## src/rtl/necpu_periph_pkg.sv

```systemverilog
// Shared register map and bit positions for the CPU-side LED PWM peripheral.
// Constants only; no logic, no latency, no backpressure.
package necpu_periph_pkg;

  localparam logic [7:0] LED_BASE = 8'h80;

  typedef enum logic [2:0] {
    OFF_CTRL   = 3'd0,
    OFF_DUTY_R = 3'd1,
    OFF_DUTY_G = 3'd2,
    OFF_DUTY_B = 3'd3,
    OFF_PRESC  = 3'd4,
    OFF_STATUS = 3'd5,
    OFF_CNT    = 3'd6,
    OFF_RSVD   = 3'd7
  } reg_off_t;

  localparam int CTRL_EN_BIT     = 0;
  localparam int CTRL_LOAD_BIT   = 1;
  localparam int STATUS_WRAP_BIT = 0;

endpackage

```

## src/rtl/pwm_channel.sv

```systemverilog
// One PWM colour channel: shadow/active duty pair plus registered active-low output.
// Output lags cnt by one clock; no backpressure, writes always accepted.
module pwm_channel (
  input  logic       clk,
  input  logic       rst,
  input  logic       en,
  input  logic [7:0] cnt,
  input  logic       shadow_wr,
  input  logic [7:0] wdata,
  input  logic       load,
  output logic [7:0] shadow,
  output logic       led
);

  logic [7:0] active;

  always_ff @(posedge clk or posedge rst) begin
    if (rst) begin
      shadow <= 8'd0;
      active <= 8'd0;
      led    <= 1'b1;
    end else begin
      if (shadow_wr)
        shadow <= wdata;
      // A shadow write landing on a load cycle goes straight through to active.
      if (load)
        active <= shadow_wr ? wdata : shadow;
      led <= ~(en && (cnt < active));
    end
  end

endmodule

```

## src/rtl/pwm_led_ctrl.sv

```systemverilog
// RGB LED PWM peripheral on the CPU byte bus: decode, prescaler, 8-bit period counter.
// Read data one clock after the strobe, LEDs one clock after cnt; no backpressure.
module pwm_led_ctrl
  import necpu_periph_pkg::*;
#(
  parameter logic [7:0] BASE_ADDR = LED_BASE
) (
  input  logic       clk,
  input  logic       rst,
  input  logic       write,
  input  logic       read,
  input  logic [7:0] address,
  input  logic [7:0] din,
  output logic [7:0] dout,
  output logic       led_R,
  output logic       led_G,
  output logic       led_B
);

  logic       hit;
  reg_off_t   off;
  logic       wr_hit;
  logic       en;
  logic       wrap_flag;
  logic [7:0] presc;
  logic [7:0] pcnt;
  logic [7:0] cnt;
  logic       tick;
  logic       wrap;
  logic       load_now;
  logic       en_clr;
  logic       status_clr;
  logic       load;
  logic [2:0] duty_wr;
  logic [7:0] shadow_r, shadow_g, shadow_b;
  logic [7:0] rdata;

  assign hit    = (address[7:3] == BASE_ADDR[7:3]);
  assign off    = reg_off_t'(address[2:0]);
  assign wr_hit = write && hit;

  assign load_now   = wr_hit && (off == OFF_CTRL) && din[CTRL_LOAD_BIT];
  assign en_clr     = wr_hit && (off == OFF_CTRL) && !din[CTRL_EN_BIT];
  assign status_clr = wr_hit && (off == OFF_STATUS) && din[STATUS_WRAP_BIT];

  assign tick = en && (pcnt == presc);
  assign wrap = tick && (cnt == 8'hFF);
  assign load = wrap || !en || load_now;

  assign duty_wr[0] = wr_hit && (off == OFF_DUTY_R);
  assign duty_wr[1] = wr_hit && (off == OFF_DUTY_G);
  assign duty_wr[2] = wr_hit && (off == OFF_DUTY_B);

  always_ff @(posedge clk or posedge rst) begin
    if (rst) begin
      en        <= 1'b0;
      presc     <= 8'd0;
      wrap_flag <= 1'b0;
    end else begin
      if (wr_hit && (off == OFF_CTRL))
        en <= din[CTRL_EN_BIT];
      if (wr_hit && (off == OFF_PRESC))
        presc <= din;
      // Set beats clear when a wrap and a STATUS clear share a cycle.
      if (wrap)
        wrap_flag <= 1'b1;
      else if (status_clr)
        wrap_flag <= 1'b0;
    end
  end

  // Clearing EN zeroes the counters on the same edge so the next cycle sees 0.
  always_ff @(posedge clk or posedge rst) begin
    if (rst) begin
      pcnt <= 8'd0;
      cnt  <= 8'd0;
    end else if (!en || en_clr) begin
      pcnt <= 8'd0;
      cnt  <= 8'd0;
    end else if (tick) begin
      pcnt <= 8'd0;
      cnt  <= cnt + 8'd1;
    end else begin
      pcnt <= pcnt + 8'd1;
    end
  end

  always_comb begin
    rdata = 8'd0;
    case (off)
      OFF_CTRL:   rdata = {7'd0, en};
      OFF_DUTY_R: rdata = shadow_r;
      OFF_DUTY_G: rdata = shadow_g;
      OFF_DUTY_B: rdata = shadow_b;
      OFF_PRESC:  rdata = presc;
      OFF_STATUS: rdata = {7'd0, wrap_flag};
      OFF_CNT:    rdata = cnt;
      default:    rdata = 8'd0;
    endcase
  end

  always_ff @(posedge clk or posedge rst) begin
    if (rst)
      dout <= 8'd0;
    else if (read)
      dout <= (hit && !write) ? rdata : 8'd0;
  end

  pwm_channel u_ch_r (
    .clk       (clk),
    .rst       (rst),
    .en        (en),
    .cnt       (cnt),
    .shadow_wr (duty_wr[0]),
    .wdata     (din),
    .load      (load),
    .shadow    (shadow_r),
    .led       (led_R)
  );

  pwm_channel u_ch_g (
    .clk       (clk),
    .rst       (rst),
    .en        (en),
    .cnt       (cnt),
    .shadow_wr (duty_wr[1]),
    .wdata     (din),
    .load      (load),
    .shadow    (shadow_g),
    .led       (led_G)
  );

  pwm_channel u_ch_b (
    .clk       (clk),
    .rst       (rst),
    .en        (en),
    .cnt       (cnt),
    .shadow_wr (duty_wr[2]),
    .wdata     (din),
    .load      (load),
    .shadow    (shadow_b),
    .led       (led_B)
  );

endmodule

```

## config.mk

```make
export PLATFORM = ihp-sg13g2
export DESIGN_NAME = pwm_led_ctrl
export DESIGN_NICKNAME = d
export VERILOG_FILES = /design/src/rtl/necpu_periph_pkg.sv /design/src/rtl/pwm_channel.sv /design/src/rtl/pwm_led_ctrl.sv
export SDC_FILE = /design/constraint.sdc
export NUM_CORES = 1
export LEC_CHECK = 0
export BUFFER_PORTS_ARGS = -buffer_cell sg13g2_buf_2
export CAP_MARGIN = 10
export CORE_UTILIZATION = 65
export CTS_BUF_LIST = sg13g2_buf_8
export DETAILED_ROUTE_END_ITERATION = 7
export GPL_ROUTABILITY_DRIVEN = 0
export PLACE_DENSITY = 0.88
export SLEW_MARGIN = 20
export SYNTH_ARGS = -nofsm -noshare
export SYNTH_HDL_FRONTEND = slang
export SYNTH_SLANG_ARGS = --single-unit
```

## constraint.sdc

```tcl
create_clock -name clk -period 5 [get_ports clk]
set_clock_uncertainty 0.05 [all_clocks]
set_input_delay 0.75 -clock clk [delete_from_list [all_inputs] [get_ports clk]]
set_output_delay 0.75 -clock clk [all_outputs]
set_load 0.02 [all_outputs]
```

==> results of run 1 <==
per-layer routing:
metal / GRT usage / up-vias
Metal5: 0 / -
Metal2: 0.2399 / 1409
Metal1: - / 1509
Metal4: 0.0004561 / 0
Metal3: 0.1408 / 87
worst max-delay path, stage by stage:
cell and delay [ns]:
sg13g2_buf_2 0.06, sg13g2_nor3_1 0.19, sg13g2_nand4_1 0.32, sg13g2_or3_1 0.24, sg13g2_o21ai_1 0.12, sg13g2_a21oi_2 0.10, sg13g2_buf_1 0.20, sg13g2_buf_1 0.22
sg13g2_mux2_2 0.19
registers in the layout, indices dropped and copies added, names as in the netlist, 8 cells and up:
signal	cells
u_ch_r.active	8
u_ch_b.active	8
u_ch_r.shadow	8
cnt	8
u_ch_g.shadow	8
pcnt	8
presc	8
dout	8
u_ch_g.active	8
u_ch_b.shadow	8
power groups by stage:
stage	logic, mW	registers (mW)	clock network (mW)
6_report	0.0784	0.963	0.426
5_1_grt	0.0859	0.964	0.453
4_1_cts	0.0777	0.963	0.429
3_5_place_dp	0.0772	0.971	0
3_3_place_gp	0.0741	0.971	0
2_1_floorplan	0.0563	0.969	0
cell families (layout without fill, tap and decap cells):
family                    count (synthesis)  after routing  share of synthesized area
and+or+nand+nor                          96             96                     0.1092
muxes                                    67             67                     0.1618
AOI/OAI and AO/OA                        63             63                    0.09087
buffers and inverters                    48            109                    0.04489
xor gates and xnor gates                 22             22                    0.04225
DFF                                      85             85                     0.5509
cell usage after synthesis (2+ instances only):
| master | n | area (um2) |
|---|---|---|
| sg13g2_dfrbpq_1 | 85 | 4164 |
| sg13g2_mux2_1 | 63 | 1143 |
| sg13g2_nor2_1 | 32 | 232.2 |
| sg13g2_inv_1 | 27 | 147.0 |
| sg13g2_a22oi_1 | 22 | 238.7 |
| sg13g2_xnor2_1 | 18 | 261.3 |
| sg13g2_nand2_1 | 17 | 123.4 |
| sg13g2_buf_1 | 15 | 108.9 |
| sg13g2_o21ai_1 | 14 | 127.0 |
| sg13g2_a21oi_1 | 13 | 117.9 |
| sg13g2_a221oi_1 | 13 | 188.7 |
| sg13g2_nor2b_1 | 13 | 117.9 |
| sg13g2_nand2b_1 | 11 | 99.79 |
| sg13g2_nand3_1 | 6 | 54.43 |
| sg13g2_nand4_1 | 5 | 54.43 |
| sg13g2_buf_2 | 4 | 36.29 |
| sg13g2_mux2_2 | 4 | 79.83 |
| sg13g2_nor3_1 | 4 | 36.29 |
| sg13g2_xor2_1 | 4 | 58.06 |
| sg13g2_and3_1 | 2 | 25.40 |
| sg13g2_buf_8 | 2 | 47.17 |
| sg13g2_nand3b_1 | 2 | 25.40 |
area by class of cell:
type | instances | area [um2] | share of cell area
multi-input cells | 248 | 3055 | 0.3693
clock inverters | 11 | 59.88 | 0.007237
repair buffers | 54 | 446.3 | 0.05395
flip-flops and latches | 85 | 4164 | 0.5033
clock buffers | 17 | 401.0 | 0.04846
inverters | 27 | 147.0 | 0.01776
stage by stage:
stage	cells	cell area [um2]
after floorplan	381	7559
after global placement	414	7813
after detailed placement	414	7813
after CTS	442	8274
after global routing	442	8274
final	442	8274
path summary, 6_finish.rpt:
path | end | cells past startpoint
setup reg to reg | u_ch_r.active[7] | 8
max in group asynchronous | u_ch_b.shadow[6] | 6
hold / removal | dout[0] | 2
min in group asynchronous | pcnt[3] | 2
hold reg to reg | dout[0] | 2
setup / recovery | u_ch_r.active[7] | 9
==> metrics.yaml, run 1 <==
grt_usage: 0.09245
power.internal_mw: 1.241
floorplan.die.width_um: 142.8
dp_hpwl_mm: 10.16
clockBufferDepth: 2
syn-instance-count: 381
drv_cap: 0
holdCritPathClass: "reg2reg"
switching_share: 0.1539
nNetsFinal: 453
ios: 31
final-setup-viol-count: 0
worst_hold_slack_ns: 0.2537
total_nets_after_synthesis: 401
post-route-period-util: 0.4686
seq_area_frac_synth: 0.5509
peakVddDrop_v: 0.001698
detailedPlace.worstSlack_ns: 2.471
floorplan.tapcells: 0
wl_per_cell_um: 29.42
postRouteAntennaNets: 0
period_needed_ns: 2.343
post_route_cells_drive_above_1_share: 0.1222
max_freq_mhz: 426.8
fanout_violations: 1
syn_avg_cell_area_um2: 19.84
failed_checks: "max-fanout violations"
fin_util: 0.7270
finalMaxSlewViolations: 0
netlist_area_mm2: 0.007559
final.setup.tns_ns: 0
post_drt_via_cell_ratio: 6.799
rrSetupSlack_ns: 2.85
layout.cells.most_common_list: "85 x sg13g2_dfrbpq_1, 63 x sg13g2_mux2_1, 38 x sg13g2_inv_1"
setup_ws_ns: 2.657
grt_start_max_net_pins: 17
run_status: "finished, violations left"
post_cts_resized: 0
number_of_filler_cells_placed_in_the_layout: 451
worst_r2r_startpoint: "pcnt[0]"
vias: 3005
worst_setup_path_start_kind: "input pin"
cts.sinks: 85
powerDensity_mw_per_mm2: 177.3
timing.critical_path.required_ns: 5.06
numPortBuffers: 30
crit_path_end_kind: "flip-flop"
drc_errors: 0
p_seq_frac: 0.656
worstHoldStart: "dout[0]"
floorplan.core_area_mm2: 0.01138
worst_skew_pair.late_latency_ns: 0.23
grt_overflow: 0
hold_viol: 0
synth.ff_latch_count: 85
dr.pass1.iters: 4
grt_first_pass_wirelength_mm: 20.89
antenna_violations_before_repair: 0
tightest_slew_ns: 0.8073
fp-row-count: 28
cell_at_the_root_of_the_clock_tree: "sg13g2_buf_8"
timing.critical_path.arrival_ns: 2.40
floorplan.initialDensity: 0.6642
wl_metal2_mm: 7.118
cts_hold_buf: 0
clock_slew_seen_by_the_registers_of_the_worst_setup_and_hold_paths_ns: 0.03
grt_setup_unrepaired: "no"
vias_in_the_first_global_route: 3086
drt_first_iter_violations: 272
tritoncts.num_buffers: 17
number_of_diodes_added_for_antenna_fixing: 0
synthesis.yosys.warnings: 1
fp.dieArea_mm2: 0.02040
metal4_layer_wire_length_in_the_routed_design_um: 320
post_cts_setup_repair_bufs: 0
comb_power_share: 0.053
share_clk_of_total_power: 0.290
netlist-cell-type-count: 27
syn_to_final_growth_pct: 9.457
final_common_cell: "sg13g2_dfrbpq_1"
worstSetupStartpoint: "address[3]"
net_switching_power_mw: 0.2258
ys_dominant_reg_cell: "sg13g2_dfrbpq_1"
power_leakage_nw: 249.5
critical_path_peak_fanout: 8
worst-setup-path-type: "in2reg"
highest_layer: "Metal4"
total_power_mw: 1.467
tritoncts: "built"
cts_h_tree_depth: 4
drt_wl_total_mm: 13.00
fp.dieH_um: 142.8
dr_wl_metal3_mm: 5.563
max_slew_margin: 0.6780
Note: power is estimated with default switching activity, not from simulation.
==> run 2, diff against run 1 <==
ABC_AREA = 1   (was not set)
CORE_UTILIZATION = 61   (was 65)
PLACE_DENSITY = 0.83   (was 0.88)
clock period = 2.2 ns   (was 5 ns; I/O delays follow)
==> metrics.yaml, run 2 <==
dp_hpwl_mm: 11.45  # +13%
numPortBuffers: 30  # unchanged
synth.ff_latch_count: 85  # unchanged
synth_top_cell_area_share: 0.5143  # -0.03665
number_of_diodes_added_for_antenna_fixing: 0  # unchanged
post-route-period-util: 0.7421
drt_wl_total_mm: 14.74  # +13%
final_common_cell: "sg13g2_nand2_1"
grt_overflow: 0  # unchanged
worst_setup_path_start_kind: "flip-flop"
switching_share: 0.2106  # +0.05670
final-setup-viol-count: 0  # unchanged
critical_path.cell_chain: "nand3_1 > nor2_2 > nand2b_2 > nor2_2 > nand3_1 > nand2_2 > buf_1 > nand2_2 > nand2_2"
syn_to_final_growth_pct: 8.380
p_seq_frac: 0.618  # -0.038
comb_power_share: 0.133  # +0.080
ios: 31  # unchanged
post_cts_resized: 0  # unchanged
netlist-cell-type-count: 28  # +3.7%
antenna_violations_before_repair: 0  # unchanged
peakVddDrop_v: 0.006408  # +280%
timing.critical_path.required_ns: 2.26  # -2.80 ns
cpLargestDelayFamily: "simple AND/OR/NAND/NOR gates"
dr.pass1.iters: 4  # unchanged
final_design_area_no_fill_mm2: 0.008776  # +6.1%
synth_compound_area_frac: 0.1005  # +0.009609
seq_area_frac_synth: 0.5143  # -0.03665
crit_path_top_delay_cell: "sg13g2_dfrbpq_1"
fp.dieH_um: 150.2  # +5.2%
power.internal_mw: 3.119  # +150%
hold_viol: 0  # unchanged
ys_top_cells_by_area: "sg13g2_dfrbpq_1 51%, sg13g2_nand2_1 8.8%, sg13g2_nand2_2 6.2%"
post_route_cells_drive_above_1_share: 0.1761  # +0.05391
cts_h_tree_depth: 4  # unchanged
grt_first_pass_wirelength_mm: 23.95  # +15%
period_needed_ns: 1.633
synth_comb_area_leader: "simple AND/OR/NAND/NOR gates"
critical_path_peak_fanout: 8  # unchanged
post_cts_setup_repair_bufs: 0  # unchanged
postRouteAntennaNets: 0  # unchanged
fanout_violations: 1  # unchanged
drc_errors: 0  # unchanged
timing.critical_path.arrival_ns: 1.69  # -0.71 ns
layout.cells.most_common_list: "98 x sg13g2_nand2_1, 85 x sg13g2_dfrbpq_1, 73 x sg13g2_inv_1"
fp-row-count: 30  # +7.1%
floorplan.tapcells: 0  # unchanged
critPathMaxStageDelay_ns: 0.26  # -0.06 ns
share_clk_of_total_power: 0.249  # -0.041
worst-setup-path-type: "reg2reg"
floorplan.initialDensity: 0.6225  # -0.04177
synth_xor_area_frac: 0.01613  # -0.02612
syn-instance-count: 529  # +39%
max_slew_margin: 0.7685  # +0.09045
cts.sinks: 85  # unchanged
drt_first_iter_violations: 306  # +13%
grt_start_max_net_pins: 17  # unchanged
yosys-top-cells-count: "98 x sg13g2_nand2_1, 85 x sg13g2_dfrbpq_1, 62 x sg13g2_inv_1"
drv_cap: 0  # unchanged
syn_avg_cell_area_um2: 15.31  # -23%
synthesis.yosys.warnings: 1  # unchanged
yosys.cell_count.top_type: "sg13g2_nand2_1"
nNetsFinal: 613  # +35%
floorplan.die.width_um: 150.2  # +5.2%
place_area_mm2: 0.008315  # +6.4%
yosys.area.top_type: "sg13g2_dfrbpq_1"
post_synth_and_or_nand_nor_area_fraction: 0.2817  # +0.1725
floorplan.core_area_mm2: 0.01301  # +14%
tightest_slew_ns: 0.5805  # -0.2268 ns
powerDensity_mw_per_mm2: 450.2  # +150%
finalMaxSlewViolations: 0  # unchanged
cell_at_the_root_of_the_clock_tree: "sg13g2_buf_8"
clock_slew_seen_by_the_registers_of_the_worst_setup_and_hold_paths_ns: 0.03  # about the same
netlist_area_mm2: 0.008098  # +7.1%
critical-path-top-cell-by-count: "sg13g2_nand2_2"
grt_usage: 0.09361  # +0.001159
crit_path_end_kind: "flip-flop"
post_drt_via_cell_ratio: 6.219  # -8.5%
timing.critical_path.buf_inv: 1  # -2
detailedPlace.worstSlack_ns: 0.5921  # -1.879 ns
grt_setup_unrepaired: "no"
setup_ws_ns: 0.5674  # -2.090 ns
fp.dieArea_mm2: 0.02256  # +11%
number_of_filler_cells_placed_in_the_layout: 665  # +47%
tritoncts.num_buffers: 17  # unchanged
synth_mux_area_frac: 0.002241  # -0.1596
ys_dominant_reg_cell: "sg13g2_dfrbpq_1"
max_freq_mhz: 612.5
wl_per_cell_um: 24.48  # -17%
clockBufferDepth: 2  # unchanged
tritoncts: "built"
power_leakage_nw: 307.7  # +23%
run_status: "finished, violations left"
cts_hold_buf: 0  # unchanged
holdCritPathClass: "reg2reg"
final.setup.tns_ns: 0  # unchanged
worst_skew_pair.late_latency_ns: 0.23  # about the same
total_nets_after_synthesis: 549  # +37%
failed_checks: "max-fanout violations"
vias_in_the_first_global_route: 3746  # +21%
vias: 3744  # +25%
net_switching_power_mw: 0.8320  # +270%
[run 2: layout make-up]
| cell class | count | area, um2 | share of cell area |
|---|---|---|---|
| sequential | 85 | 4164 | 0.4745 |
| multi-input combinational | 356 | 3244 | 0.3697 |
| timing repair buffer | 67 | 540.7 | 0.06161 |
| clock buffer | 17 | 401.0 | 0.04569 |
| inverter | 66 | 366.5 | 0.04176 |
| clock inverter | 11 | 59.88 | 0.006822 |
[run 2: worst paths after layout]
path	slack, ns	cells after the start	from	endpoint
max	0.57	9	cnt[2]	u_ch_g.active[3]
min	0.24	2	dout[5]	dout[5]
max reg2reg	0.57	9	cnt[2]	u_ch_g.active[3]
min reg2reg	0.24	2	dout[5]	dout[5]
max in group asynchronous	1.16	4	rst	cnt[5]
min in group asynchronous	0.40	2	rst	en
[run 2: power by group through the flow]
stage	clock network [mW]	logic (mW)	registers [mW]
finish	0.983	0.527	2.44
global route	1.06	0.593	2.46
CTS	0.997	0.527	2.44
detailed placement	0	0.522	2.46
global placement	0	0.500	2.46
floorplan	0	0.470	2.40
[run 2: cells by family after synthesis]
| family | count (synthesis) |
|---|---|
| flops | 85 |
| compound gates | 84 |
| simple gates | 262 |
| buf+inv | 88 |
| xor+xnor | 9 |
| mux | 1 |
[run 2: worst min-delay path, stage by stage, from the launching register on]
cell and delay (ns):
sg13g2_dfrbpq_1 0.17, sg13g2_inv_1 0.03, sg13g2_o21ai_1 0.05
[run 2: per-stage QoR]
stage	hold WS (ns)	util	power, mW	std cells
6_report	0.2384	0.6746	3.951	602
3_3_place_gp	0.2273	0.6392	2.956	574
4_1_cts	0.2426	0.6746	3.966	602
3_5_place_dp	0.2318	0.6392	2.982	574
5_1_grt	0.2408	0.6746	4.112	602
2_1_floorplan	0.2187	-	2.875	529
[run 2: layer usage]
layer | global-route usage | wire [um] | share of wire
Metal5 | 0 | 12 | 0.00081
Metal4 | 0 | 748 | 0.051
Metal3 | 0.1381 | 6252 | 0.42
Metal2 | 0.2490 | 7725 | 0.52
